<file path="config.mk">
export PLATFORM = ihp-sg13g2
export DESIGN_NAME = uart_transmitter
export DESIGN_NICKNAME = d
export VERILOG_FILES = /design/src/rtl/uart_pkg.sv /design/src/rtl/uart_baud_counter.sv /design/src/rtl/uart_transmitter.sv
export SDC_FILE = /design/constraint.sdc
export NUM_CORES = 1
export LEC_CHECK = 0
export ABC_CLOCK_PERIOD_IN_PS = 1400
export BUFFER_PORTS_ARGS = -buffer_cell sg13g2_buf_2
export CAP_MARGIN = 25
export CORE_UTILIZATION = 52
export DETAILED_ROUTE_END_ITERATION = 16
export PLACE_DENSITY = 0.85
export SKIP_LAST_GASP = 1
export SYNTH_ARGS = -nofsm -noshare
export SYNTH_HDL_FRONTEND = slang
export SYNTH_HIERARCHICAL = 1
export SYNTH_SLANG_ARGS = --single-unit
</file>
<file path="constraint.sdc">
create_clock -name clk -period 1.4 [get_ports clk]
set_clock_uncertainty 0.15 [all_clocks]
set_input_delay 0.42 -clock clk [delete_from_list [all_inputs] [get_ports clk]]
set_output_delay 0.42 -clock clk [all_outputs]
set_load 0.02 [all_outputs]
</file>
<file path="src/rtl/uart_pkg.sv">
// Shared UART definitions: TX/RX state encodings, parity codes, baud-rate derivation.
// Latency: none (declarations only).
// Backpressure: none; consumers handle their own handshakes.
package uart_pkg;

   localparam int DEFAULT_BASE_FREQ = 50_000_000;
   localparam int DEFAULT_BAUD_RATE = 115_200;

   localparam logic [1:0] PARITY_NONE = 2'd0;
   localparam logic [1:0] PARITY_ODD  = 2'd1;
   localparam logic [1:0] PARITY_EVEN = 2'd2;

   typedef enum logic [2:0] {
      TX_IDLE,
      TX_START,
      TX_DATA,
      TX_PARITY,
      TX_STOP
   } tx_state_t;

   typedef enum logic [2:0] {
      RX_IDLE,
      RX_START,
      RX_DATA,
      RX_PARITY,
      RX_STOP
   } rx_state_t;

   // Clock cycles per line bit; integer division truncates toward zero.
   function automatic int counts_per_bit(input int base_freq, input int baud_rate);
      return base_freq / baud_rate;
   endfunction

endpackage

</file>
<file path="src/rtl/uart_baud_counter.sv">
// Bit-period timer: counts 0..COUNTS_PER_BIT-1 and flags the last cycle of each bit.
// Latency: bit_end is high during the final cycle of every bit period; clear takes effect next edge.
// Backpressure: none; free-running whenever clear is low.
module uart_baud_counter import uart_pkg::*; #(
   parameter int COUNTS_PER_BIT = counts_per_bit(DEFAULT_BASE_FREQ, DEFAULT_BAUD_RATE)
) (
   input  logic clk,
   input  logic rst,
   input  logic clear,
   output logic bit_end
);

   localparam int            CW   = (COUNTS_PER_BIT > 1) ? $clog2(COUNTS_PER_BIT) : 1;
   localparam logic [CW-1:0] LAST = CW'(COUNTS_PER_BIT - 1);

   logic [CW-1:0] count;

   // Count up through the bit period, wrapping on the last cycle or when held clear.
   always_ff @(posedge clk or posedge rst) begin
      if (rst) begin
         count <= '0;
      end else if (clear || (count == LAST)) begin
         count <= '0;
      end else begin
         count <= count + 1'b1;
      end
   end

   assign bit_end = (count == LAST);

endmodule

</file>
<file path="src/rtl/uart_transmitter.sv">
// UART transmitter: start bit, 8 data bits LSB-first, optional parity, stop bit(s); line idles high.
// Latency: line goes low one cycle after an accepted tx_start; tx_done pulses the cycle after the last stop cycle.
// Backpressure: tx_start is ignored while busy (no queuing). UART_TX_TWO_STOP_BITS_EN selects two stop bits.
module uart_transmitter import uart_pkg::*; #(
   parameter int BASE_FREQ = DEFAULT_BASE_FREQ,
   parameter int BAUD_RATE = DEFAULT_BAUD_RATE
) (
   input  logic       clk,
   input  logic       rst,
   input  logic       tx_start,
   input  logic [7:0] tx_data,
   input  logic [1:0] parity_type,
   output logic       serial_data_out,
   output logic       busy,
   output logic       tx_done
);

   localparam int COUNTS_PER_BIT = counts_per_bit(BASE_FREQ, BAUD_RATE);

   tx_state_t  state, state_nxt;
   logic [2:0] idx, idx_nxt;
   logic [7:0] data, data_nxt;
   logic [1:0] ptype, ptype_nxt;
   logic       par_bit, par_bit_nxt;
   logic       line_nxt, busy_nxt, done_nxt;
   logic       bit_end;
`ifdef UART_TX_TWO_STOP_BITS_EN
   logic       stop2, stop2_nxt;
`endif

   // Timer is held at zero while idle so the start bit gets a full period.
   uart_baud_counter #(.COUNTS_PER_BIT(COUNTS_PER_BIT)) u_baud (
      .clk     (clk),
      .rst     (rst),
      .clear   (state == TX_IDLE),
      .bit_end (bit_end)
   );

   // Next-state and next-output decode; the line value is computed one cycle ahead so it leaves a flop.
   always_comb begin
      state_nxt   = state;
      idx_nxt     = idx;
      data_nxt    = data;
      ptype_nxt   = ptype;
      par_bit_nxt = par_bit;
      line_nxt    = serial_data_out;
      done_nxt    = 1'b0;
`ifdef UART_TX_TWO_STOP_BITS_EN
      stop2_nxt   = stop2;
`endif
      case (state)
         TX_IDLE: begin
            line_nxt = 1'b1;
            if (tx_start) begin
               state_nxt   = TX_START;
               line_nxt    = 1'b0;
               data_nxt    = tx_data;
               idx_nxt     = 3'd0;
               // Code 3 is not a real mode; store it as no parity.
               ptype_nxt   = (parity_type == 2'd3) ? PARITY_NONE : parity_type;
               par_bit_nxt = (parity_type == PARITY_ODD) ? ~^tx_data : ^tx_data;
            end
         end
         TX_START: begin
            if (bit_end) begin
               state_nxt = TX_DATA;
               line_nxt  = data[0];
            end
         end
         TX_DATA: begin
            if (bit_end) begin
               if (idx == 3'd7) begin
                  idx_nxt = 3'd0;
                  if (ptype != PARITY_NONE) begin
                     state_nxt = TX_PARITY;
                     line_nxt  = par_bit;
                  end else begin
                     state_nxt = TX_STOP;
                     line_nxt  = 1'b1;
                  end
               end else begin
                  idx_nxt  = idx + 3'd1;
                  line_nxt = data[idx_nxt];
               end
            end
         end
         TX_PARITY: begin
            if (bit_end) begin
               state_nxt = TX_STOP;
               line_nxt  = 1'b1;
            end
         end
         TX_STOP: begin
            line_nxt = 1'b1;
            if (bit_end) begin
`ifdef UART_TX_TWO_STOP_BITS_EN
               if (stop2) begin
                  state_nxt = TX_IDLE;
                  done_nxt  = 1'b1;
                  stop2_nxt = 1'b0;
               end else begin
                  stop2_nxt = 1'b1;
               end
`else
               state_nxt = TX_IDLE;
               done_nxt  = 1'b1;
`endif
            end
         end
         default: begin
            state_nxt = TX_IDLE;
            line_nxt  = 1'b1;
         end
      endcase
      busy_nxt = (state_nxt != TX_IDLE);
   end

   // State and registered outputs; reset aborts any frame and forces the line high at once.
   always_ff @(posedge clk or posedge rst) begin
      if (rst) begin
         state           <= TX_IDLE;
         idx             <= 3'd0;
         data            <= 8'd0;
         ptype           <= PARITY_NONE;
         par_bit         <= 1'b0;
         serial_data_out <= 1'b1;
         busy            <= 1'b0;
         tx_done         <= 1'b0;
`ifdef UART_TX_TWO_STOP_BITS_EN
         stop2           <= 1'b0;
`endif
      end else begin
         state           <= state_nxt;
         idx             <= idx_nxt;
         data            <= data_nxt;
         ptype           <= ptype_nxt;
         par_bit         <= par_bit_nxt;
         serial_data_out <= line_nxt;
         busy            <= busy_nxt;
         tx_done         <= done_nxt;
`ifdef UART_TX_TWO_STOP_BITS_EN
         stop2           <= stop2_nxt;
`endif
      end
   end

endmodule

</file>
# Word-level counts from Yosys, hierarchy flattened
# Index checks and enable logic that the tools add are counted.
# totals
out_inout_bits	3
reg_bits	29
# op_classes
n_eq_ne	12
addsub	2
order_cmp	1
n_reduce_logical	10
muxes	26
# ops
op	n
3-bit two-way mux	10
3-bit one-hot mux with 5 select lines	1
1-bit two-way mux	10
9-bit by 1-bit adder with 9-bit output, second input constant	1
9-bit == test, second input constant	1
9-bit two-way mux	1
2-bit inequality test, second input constant	4
8-bit XNOR reduction	1
8-bit parity	1
3-bit by 2-bit == test with 1-bit output, second input constant	2
3-bit == test, second input constant	2
3-bit one-hot mux with 2 select lines	1
3-bit AND reduction	2
3-bit by 4-bit < comparator with 1-bit output, second input constant	1
1-bit one-hot mux with 4 select lines	1
2-bit nonzero test	2
3-bit by 1-bit adder with 3-bit output, second input constant	1
1-bit binary-select mux with 3-bit select	1
3-bit by 1-bit == test with 1-bit output, second input constant	1
3-bit logical NOT	1
3-bit nonzero test	1
2-bit by 1-bit == test with 1-bit output, second input constant	1
2-bit == test, second input constant	1
2-bit two-way mux	1
other kinds (2)	2

# Logic depth before layout (Yosys ltp)
# Gate-level depths: netlist of run 1.
# depth
word_depth	6
ltp_mapped	7
mapped_depth_nobuf	7

# Modules after synthesis
# Netlist of run 1, hierarchy kept.
# by_module_without_submodules
module	seq_area_each_um2	cells_each	instances	area_each_um2
uart_transmitter	979.8	111	1	2021.2
uart_baud_counter	440.9	47	1	809.2

# Worst setup path after synthesis of run 1
# No wires, ideal clock.
# synth_timing
path_kind	register to register
from	register u_baud.count[0]
to	register idx[1]
setup_slack_ps	18
arrival_ps	1116
path_buffers	0
path_stages_with_launch	8
path_cell_list	dfrbpq_1 -> nand2b_1 -> or4_1 -> nor2_1 -> nand3_1 -> nand2b_1 -> a21oi_1 -> or2_1
# synth_between
elab_chain_len	3
# synth_rtl
element	line	rtl
start: declaration	uart_baud_counter.sv:16	logic [CW-1:0] count;
start signal: assignment	uart_baud_counter.sv:25	count <= count + 1'b1;
9-bit == test	uart_baud_counter.sv:29	assign bit_end = (count == LAST);
named net bit_end	uart_transmitter.sv:26	logic bit_end;
2-bit inequality test (no line)	n/a	
3-bit AND reduction (no line)	n/a	
end signal: assignment	uart_transmitter.sv:134	idx <= idx_nxt;
end: declaration	uart_transmitter.sv:21	logic [2:0] idx, idx_nxt;
# The timed path passes the listed nets, and every way through them passes these cells.
# A chain may end at the register's enable or synchronous reset.

# Final worst setup path of run 1
# layout_timing
from	register u_baud.count[5]
to	register idx[1]
# Same word-level chain as after synthesis.

==> results.yml, run 1 <==
outcome:
  status: "finished clean"
global_route:
  grt_usage: 0.0567
  antenna_found_initial: 0
  grt_max_degree: 9
  first_global_vias: 1278
  grt.overflow.total: 0
  grt_pass1_wl_microns: 7440
synthesis:
  postSynthAreaPerCell_sq_um: 17.9
  ys_ff_latch: 29
  syn_nets: 171
  yosys.cell_types.count: 32
  yosysWarningCount: 4
  ys_seq_area_frac: 0.502
  syn_area_sq_um: 2830
  syn_inst: 158
  synth_flop_cell: "dfrbpq_1"
final_layout:
  seq_area_sq_um: 1430
  final_nets: 215
  fillCellCount: 275
  area_growth_pct: 12.7
  diodes: 0
  multiInputGateArea_sq_um: 1230
  drive_gt1_frac: 0.182
  layoutNonFillerInstCount: 203
placement:
  portBuffers: 15
  place_ws_ns: 0.0257
  dp.cells: 182
  dp.final_hpwl_microns: 3390
  globalplace.congestion: 0.475
sta:
  setup_viol: 0
  finalMaxSlewViolations: 0
  drv_fanout: 0
  period_minus_slack_ns: 1.34
  finalCritPeriodShare: 0.957
  tightest_slew_ns: 0.308
  whs_ns: 0.139
  fmax_mhz: 747
  layout_setup_ws_ns: 0.0606
  hold_viol_final: 0
  slew_headroom: 0.877
floorplan:
  die_w_microns: 109
  die_area_sq_um: 11800
  num_rows: 19
  die_h_microns: 109
  num_io_pins: 16
  start_util: 0.537
  n_tap_cell: 0
  core_area_sq_um: 5270
setup_path:
  cp-start-kind: "register"
  crit_type: "reg -> reg"
  critPathCaptureType: "register"
  timing.critical_path.arrival_ns: 1.29
  cp_max_fo: 4
  r2r_end: "idx[1]"
  rr_startpoint: "u_baud/count[5]"
  worst-r2r-cell-count: 8
  worstPathRequired_ns: 1.35
  r2r_slack_ns: 0.06
power_and_ir_drop:
  powerDensity_nw_per_um2: 498
  clkPwrFrac: 0.280
  p_leak_uw: 0.148
  p_seq_frac: 0.685
  p_sw_uw: 233
  ir_drop_mv: 4.92
  swShare: 0.147
  internal_power_uw: 1360
  total_power_uw: 1590
  pwr-share-comb: 0.035
clock_network:
  cts_buffer_depth: 2
  root_buffer: "buf_4"
  cts-hold-fix-buffers: 0
  cts_made_buffers: 9
  h-tree-depth: 3
  path_clk_slew_ns: 0.04
  insertion_delay_ns: 0.22
  tritoncts: "built"
  cts.sinks: 29
min_path:
  min_path_cells: 2
  hold_path_startpoint: "par_bit"
  hold_end: "par_bit"
  hold_class: "reg -> reg"
detailed_routing:
  vias: 1264
  wl_microns: 4740
  wl_per_cell_microns: 23.4
  wl_metal4_microns: 222
  dr.pass1.iters: 4
  drc: 0
  ant_nets: 0
  first_iter_violations: 86
  wl_metal3_microns: 1790
  wl_metal2_microns: 2730
  viasPerCell: 6.23
flow_run:
  cap_violations: 0
-- worst max-delay path, cell delays in order, from the launching register on --
cell	delay, ns
dfrbpq_2	0.19
nand3_1	0.08
or4_1	0.22
nor2_2	0.09
nand3_1	0.12
buf_4	0.12
nand2b_1	0.10
a21oi_1	0.09
or2_1	0.08
-- metal layers --
metal | track usage | share of wire
Metal2 | 0.166 | 0.58
Metal3 | 0.0737 | 0.38
Metal4 | 0.000404 | 0.047
Metal5 | 0 | 0
-- through the flow --
step / util / TNS, ns / instance area [sq um]
after global placement: 0.557 / 0 / 2940
after detailed placement: 0.557 / 0 / 2940
after global routing: 0.605 / -0.0795 / 3190
after CTS: 0.584 / 0 / 3080
final: 0.605 / 0 / 3190
after floorplan: - / 0 / 2830
-- cell type report --
cell class / instances / area share
Timing Repair Buffer: 39 / 0.105
Sequential cell: 29 / 0.447
Multi-Input combinational cell: 114 / 0.386
Clock inverter: 3 / 0.00512
Clock buffer: 9 / 0.0410
Inverter: 9 / 0.0154
-- power groups by stage --
stage / logic [uW] / clock network [uW] / registers (uW)
after CTS: 55.5 / 456 / 1090
after global placement: 53.4 / 0 / 1100
after global routing: 60.9 / 492 / 1090
after detailed placement: 55.4 / 0 / 1100
final: 55.3 / 446 / 1090
after floorplan: 32.6 / 0 / 1100
-- flip-flops by register name (all words and copies together) (netlist names) --
signal           cells
tx_done              1
idx                  3
ptype                2
state                3
busy                 1
par_bit              1
data                 8
u_baud/count         9
serial_data_out      1
-- logic make-up (layout without fill, tap and decap cells) --
family                 count (synthesis)  in the layout  synth area share
AO/OA/AOI/OAI                         23             23            0.0776
XOR/XNOR                              14             14            0.0718
buffers and inverters                 15             60            0.0679
flip-flops                            29             29             0.502
multiplexers                          10             10            0.0641
AND/OR/NAND/NOR                       67             67             0.217
-- worst max-delay path by stage --
stage / startpoint / to / slack, ns / depth (start not counted)
4_1_cts: u_baud/count[5] / state[0] / 0.01 / 7
6_report: u_baud/count[5] / idx[1] / 0.06 / 8
3_3_place_gp: u_baud/count[1] / state[0] / 0.1 / 7
5_1_grt: u_baud/count[5] / state[1] / -0.04 / 8
3_5_place_dp: u_baud/count[5] / state[0] / 0.03 / 7
2_1_floorplan: u_baud/count[0] / idx[1] / 0.02 / 7
-- placed cells by master, fill, tap and decap left out, types with 2 or more instances in the layout --
master	count
buf_4	10
nor2_2	2
nor2_1	13
xnor2_1	11
nor3_1	7
xor2_1	3
o21ai_1	11
nand2b_1	9
buf_2	16
a21oi_1	9
or3_1	2
dfrbpq_1	26
mux2_1	10
nand2_1	10
nand3_1	6
inv_1	12
nor4_1	2
or2_1	3
dfrbpq_2	3
nand2_2	2
and4_1	2
buf_1	21
-- timing repair --
item | 4_1_cts | 5_1_grt
resized for setup | 0 | 7
setup endpoints to repair | 0 | 5
setup buffers | 0 | 9
-- cell usage after synthesis (3+ instances only) --
cell	count	area, sq um
nor3_1	8	72.6
nand3_1	6	54.4
buf_4	3	43.5
o21ai_1	11	99.8
inv_1	9	49.0
a21oi_1	9	81.6
nand2_1	11	79.8
dfrbpq_1	29	1420
nand2b_1	9	81.6
xnor2_1	11	160
nor2_1	14	102
or2_1	3	27.2
mux2_1	10	181
xor2_1	3	43.5
No activity file was read; power rests on OpenSTA's default activity.
==> run 2, diff against run 1 <==
--- a/config.mk
+++ b/config.mk
@@ -11,6 +11,7 @@
 export CORE_UTILIZATION = 52
 export DETAILED_ROUTE_END_ITERATION = 16
 export PLACE_DENSITY = 0.85
+export SETUP_SLACK_MARGIN = 0.1
 export SKIP_LAST_GASP = 1
 export SYNTH_ARGS = -nofsm -noshare
 export SYNTH_HDL_FRONTEND = slang
==> results.yml, run 2 (synthesis results as in run 1) <==
detailed_routing:
  viasPerCell: 6.21
  first_iter_violations: 110
  drc: 0
  top_layer_used: "Metal4"
  wl_microns: 4410
  vias: 1248
  wl_per_cell_microns: 21.9
  dr.pass1.iters: 4
  wl_metal4_microns: 210
  wl_metal3_microns: 1810
  wl_metal2_microns: 2390
  ant_nets: 0
sta:
  period_minus_slack_ns: 1.31
  tns_ns: 0
  drv_fanout: 0
  layout_setup_ws_ns: 0.0887
  setup_viol: 0
  slew_headroom: 0.908
  finalMaxSlewViolations: 0
  hold_viol_final: 0
  tightest_slew_ns: 0.230
  finalCritPeriodShare: 0.937
  rsz0062_at_grt: "true"
  fmax_mhz: 763
final_layout:
  largest_reg_flops: 9
  area_growth_pct: 12.2
  fillCellCount: 273
  layout_commonest_cell: "dfrbpq_1"
  drive_gt1_frac: 0.194
  final_util: 0.602
  final_nets: 213
  reg_top3: "u_baud/count (9), data (8)"
  diodes: 0
  layoutNonFillerInstCount: 201
  mostFrequentLayoutCells: "dfrbpq_1, buf_2, buf_1, nor2_1, inv_1"
  largest_register: "u_baud/count"
clock_network:
  path_clk_slew_ns: 0.04
  h-tree-depth: 3
  cts_made_buffers: 9
  tritoncts: "built"
  root_buffer: "buf_4"
  cts_buffer_depth: 2
  cts.sinks: 29
  insertion_delay_ns: 0.21
  cts-hold-fix-buffers: 0
power_and_ir_drop:
  p_leak_uw: 0.148
  powerDensity_nw_per_um2: 496
  ir_drop_mv: 4.27
floorplan:
  die_w_microns: 109
  num_rows: 19
  n_tap_cell: 0
  core_area_sq_um: 5270
  num_io_pins: 16
  die_h_microns: 109
  start_util: 0.537
  die_area_sq_um: 11800
min_path:
  hold_class: "reg -> reg"
setup_path:
  cp_max_fo: 4
  r2r_slack_ns: 0.09
  critPathCaptureType: "register"
  cpPeakStageDelay_ns: 0.21
  timing.critical_path.arrival_ns: 1.25
  cpMostUsedCell: "a21oi_1"
  worstPathCellList: "nand2b_1 -> or4_1 -> nor2_2 -> buf_2 -> buf_8 -> a21oi_1 -> nor3_2 -> a21oi_1 -> o21ai_1"
  crit_type: "reg -> reg"
  worstPathRequired_ns: 1.34
  cp-start-kind: "register"
  critical-path-slowest-cell: "or4_1"
placement:
  portBuffers: 15
  dp.cells: 180
  place_ws_ns: 0.0593
  globalplace.congestion: 0.474
  dp.final_hpwl_microns: 3250
global_route:
  grt_max_degree: 9
  antenna_found_initial: 0
  grt.overflow.total: 0
  first_global_vias: 1191
  grt_usage: 0.0553
  grt_pass1_wl_microns: 7110
flow_run:
  cap_violations: 0
outcome:
  status: "finished clean"
## run 2: cell types whose count changed in the layout (fill, tap and decap cells not counted)
cell,change
buf_1,-5
buf_2,+4
a21oi_1,-1
a21oi_2,+1
buf_4,-1
dfrbpq_1,+1
dfrbpq_2,-1
nand2_1,+1
nand2_2,-1
## run 2: final cells by class
type / count / area (sq um) / share of cell area
Multi-Input combinational cell: 114 / 1230 / 0.389
Clock inverter: 3 / 16.3 / 0.00514
Clock buffer: 9 / 131 / 0.0411
Timing Repair Buffer: 37 / 321 / 0.101
Inverter: 9 / 49.0 / 0.0154
Sequential cell: 29 / 1420 / 0.449
## run 2: per-stage QoR
stage | hold WS [ns] | area, sq um | power, uW
2_1_floorplan | 0.113 | 2830 | 1130
3_3_place_gp | 0.126 | 2930 | 1150
3_5_place_dp | 0.132 | 2930 | 1150
4_1_cts | 0.142 | 3120 | 1580
5_1_grt | 0.167 | 3180 | 1630
6_report | 0.141 | 3180 | 1580
## run 2: critical path: cells and delay by family, from the launching register on
kind / cells / cell delay, ns
compound gates: 3 / 0.19
buf+inv: 2 / 0.17
simple gates: 4 / 0.50
flops: 1 / 0.18
## run 2: repair_timing
| action | in CTS | in global routing |
|---|---|---|
| setup buffers | 6 | 3 |
| endpoints found under the hold margin | 0 | 0 |
| gates resized for setup | 1 | 5 |
| endpoints found under the setup margin | 2 | 13 |
| pin swaps | 3 | 3 |
## run 2: worst paths after layout
check / from / to / cells after the start
setup / recovery: u_baud/count[1] / idx[2] / 9
hold / removal: par_bit / par_bit / 2
setup reg to reg: u_baud/count[1] / idx[2] / 9
hold reg to reg: par_bit / par_bit / 2
max in group asynchronous: rst / state[1] / 3
min in group asynchronous: rst / u_baud/count[8] / 2
## run 2: power by group
group	internal, uW	total [uW]	switching (uW)
clock	241	433	192
sequential	1090	1090	0
combinational	26.3	54.8	28.5
total	1350	1580	220
## run 2: layer usage
layer	track usage	up-vias
Metal4	0.00283	0
Metal5	0	-
Metal2	0.150	560
Metal3	0.0782	40
Metal1	-	648
==> run 3, diff against run 2 <==
--- a/config.mk
+++ b/config.mk
@@ -11,6 +11,7 @@
 export CORE_UTILIZATION = 52
 export DETAILED_ROUTE_END_ITERATION = 16
 export PLACE_DENSITY = 0.85
+export RECOVER_POWER = 25
 export SETUP_SLACK_MARGIN = 0.1
 export SKIP_LAST_GASP = 1
 export SYNTH_ARGS = -nofsm -noshare
==> results.yml, run 3 (synthesis results as in run 1) <==
outcome:
  status: "finished clean"
detailed_routing:
  ant_nets: 0
  drc: 0
  viasPerCell: 6.18
  dr.pass1.iters: 4
  wl_per_cell_microns: 21.9
  first_iter_violations: 116
  vias: 1243
  wl_microns: 4410
final_layout:
  final_nets: 213
  reg_top3: "u_baud/count (9), data (8)"
  layout_commonest_cell: "dfrbpq_1"
  largest_register: "u_baud/count"
  area_growth_pct: 12.1
  largest_reg_flops: 9
  mostFrequentLayoutCells: "dfrbpq_1, buf_2, buf_1, nor2_1, inv_1"
  seq_area_sq_um: 1420
  layoutNonFillerInstCount: 201
  multiInputGateArea_sq_um: 1230
  diodes: 0
  drive_gt1_frac: 0.184
  final_util: 0.601
  fillCellCount: 275
sta:
  setup_viol: 0
  layout_setup_ws_ns: 0.0895
  finalCritPeriodShare: 0.936
  period_minus_slack_ns: 1.31
  finalMaxSlewViolations: 0
  rsz0062_at_grt: "true"
  tightest_slew_ns: 0.231
  fmax_mhz: 763
  tns_ns: 0
  slew_headroom: 0.908
  hold_viol_final: 0
  drv_fanout: 0
power_and_ir_drop:
  p_sw_uw: 221
  clkPwrFrac: 0.275
  ir_drop_mv: 4.38
  powerDensity_nw_per_um2: 497
  p_seq_frac: 0.691
  p_leak_uw: 0.148
  swShare: 0.140
  internal_power_uw: 1350
  pwr-share-comb: 0.035
setup_path:
  cp-start-kind: "register"
  cp_max_fo: 4
  timing.critical_path.arrival_ns: 1.25
  critPathCaptureType: "register"
  worstPathRequired_ns: 1.34
  crit_type: "reg -> reg"
placement:
  place_ws_ns: 0.0593
  dp.cells: 180
  portBuffers: 15
  globalplace.congestion: 0.474
  dp.final_hpwl_microns: 3250
floorplan:
  n_tap_cell: 0
  die_area_sq_um: 11800
  num_io_pins: 16
  die_h_microns: 109
  num_rows: 19
  start_util: 0.537
  die_w_microns: 109
  core_area_sq_um: 5270
clock_network:
  cts_made_buffers: 9
  insertion_delay_ns: 0.21
  cts_buffer_depth: 2
  cts.sinks: 29
  cts-hold-fix-buffers: 0
  h-tree-depth: 3
  path_clk_slew_ns: 0.04
  root_buffer: "buf_4"
  tritoncts: "built"
min_path:
  hold_class: "reg -> reg"
global_route:
  first_global_vias: 1191
  grt.busiest_layer: "Metal2"
  grt.overflow.total: 0
  grtUsagemetal4: 0.00283
  antenna_found_initial: 0
  grt_max_degree: 9
  grt_pass1_wl_microns: 7110
  grt_usage: 0.0553
  grtUsagemetal2: 0.150
  use_metal3: 0.0782
flow_run:
  cap_violations: 0
run 3: area by class of cell:
| cell class | count | share of cell area |
|---|---|---|
| sequential | 29 | 0.449 |
| timing repair buffer | 37 | 0.100 |
| inverter | 9 | 0.0154 |
| multi-input combinational | 114 | 0.389 |
| clock buffer | 9 | 0.0412 |
| clock inverter | 3 | 0.00515 |
run 3: stage by stage:
step           instance area (sq um)  total power, uW  hold slack, ns
6_report                        3170             1570           0.142
5_1_grt                         3170             1630           0.167
4_1_cts                         3120             1580           0.142
3_5_place_dp                    2930             1150           0.132
3_3_place_gp                    2930             1150           0.126
2_1_floorplan                   2830             1130           0.113
run 3: layer usage:
metal	share of wire	up-vias	wire length, microns
Metal4	0.048	0	210
Metal3	0.41	38	1800
Metal2	0.54	557	2400
Metal1	-	648	-
Metal5	0	-	0
run 3: power by group through the flow:
stage          Clock, uW  Sequential (uW)  Combinational, uW
2_1_floorplan          0             1100               32.6
3_3_place_gp           0             1100               53.0
3_5_place_dp           0             1100               54.6
4_1_cts              440             1090               55.1
5_1_grt              482             1090               59.0
6_report             433             1090               54.3
run 3: worst max-delay path: stages, from the launching register on:
cell	delay, ns
dfrbpq_1	0.18
nand2b_1	0.11
or4_1	0.21
nor2_2	0.10
buf_2	0.10
buf_8	0.07
a21oi_1	0.04
nor3_2	0.08
a21oi_1	0.06
o21ai_1	0.09
run 3: path summary, 6_finish.rpt:
check	cells after the start	from	endpoint	slack (ns)
min in group asynchronous	2	rst	u_baud/count[8]	0.28
hold reg to reg	2	par_bit	par_bit	0.14
setup reg to reg	9	u_baud/count[1]	idx[2]	0.09
setup / recovery	9	u_baud/count[1]	idx[2]	0.09
hold / removal	2	par_bit	par_bit	0.14
max in group asynchronous	3	rst	idx[2]	0.42
run 3: what timing repair did:
| action | in CTS | in global routing |
|---|---|---|
| setup buffers | 6 | 3 |
| endpoints found under the hold margin | 0 | 0 |
| resized for setup | 1 | 5 |
| endpoints found under the setup margin | 2 | 13 |
| pin swaps | 3 | 3 |
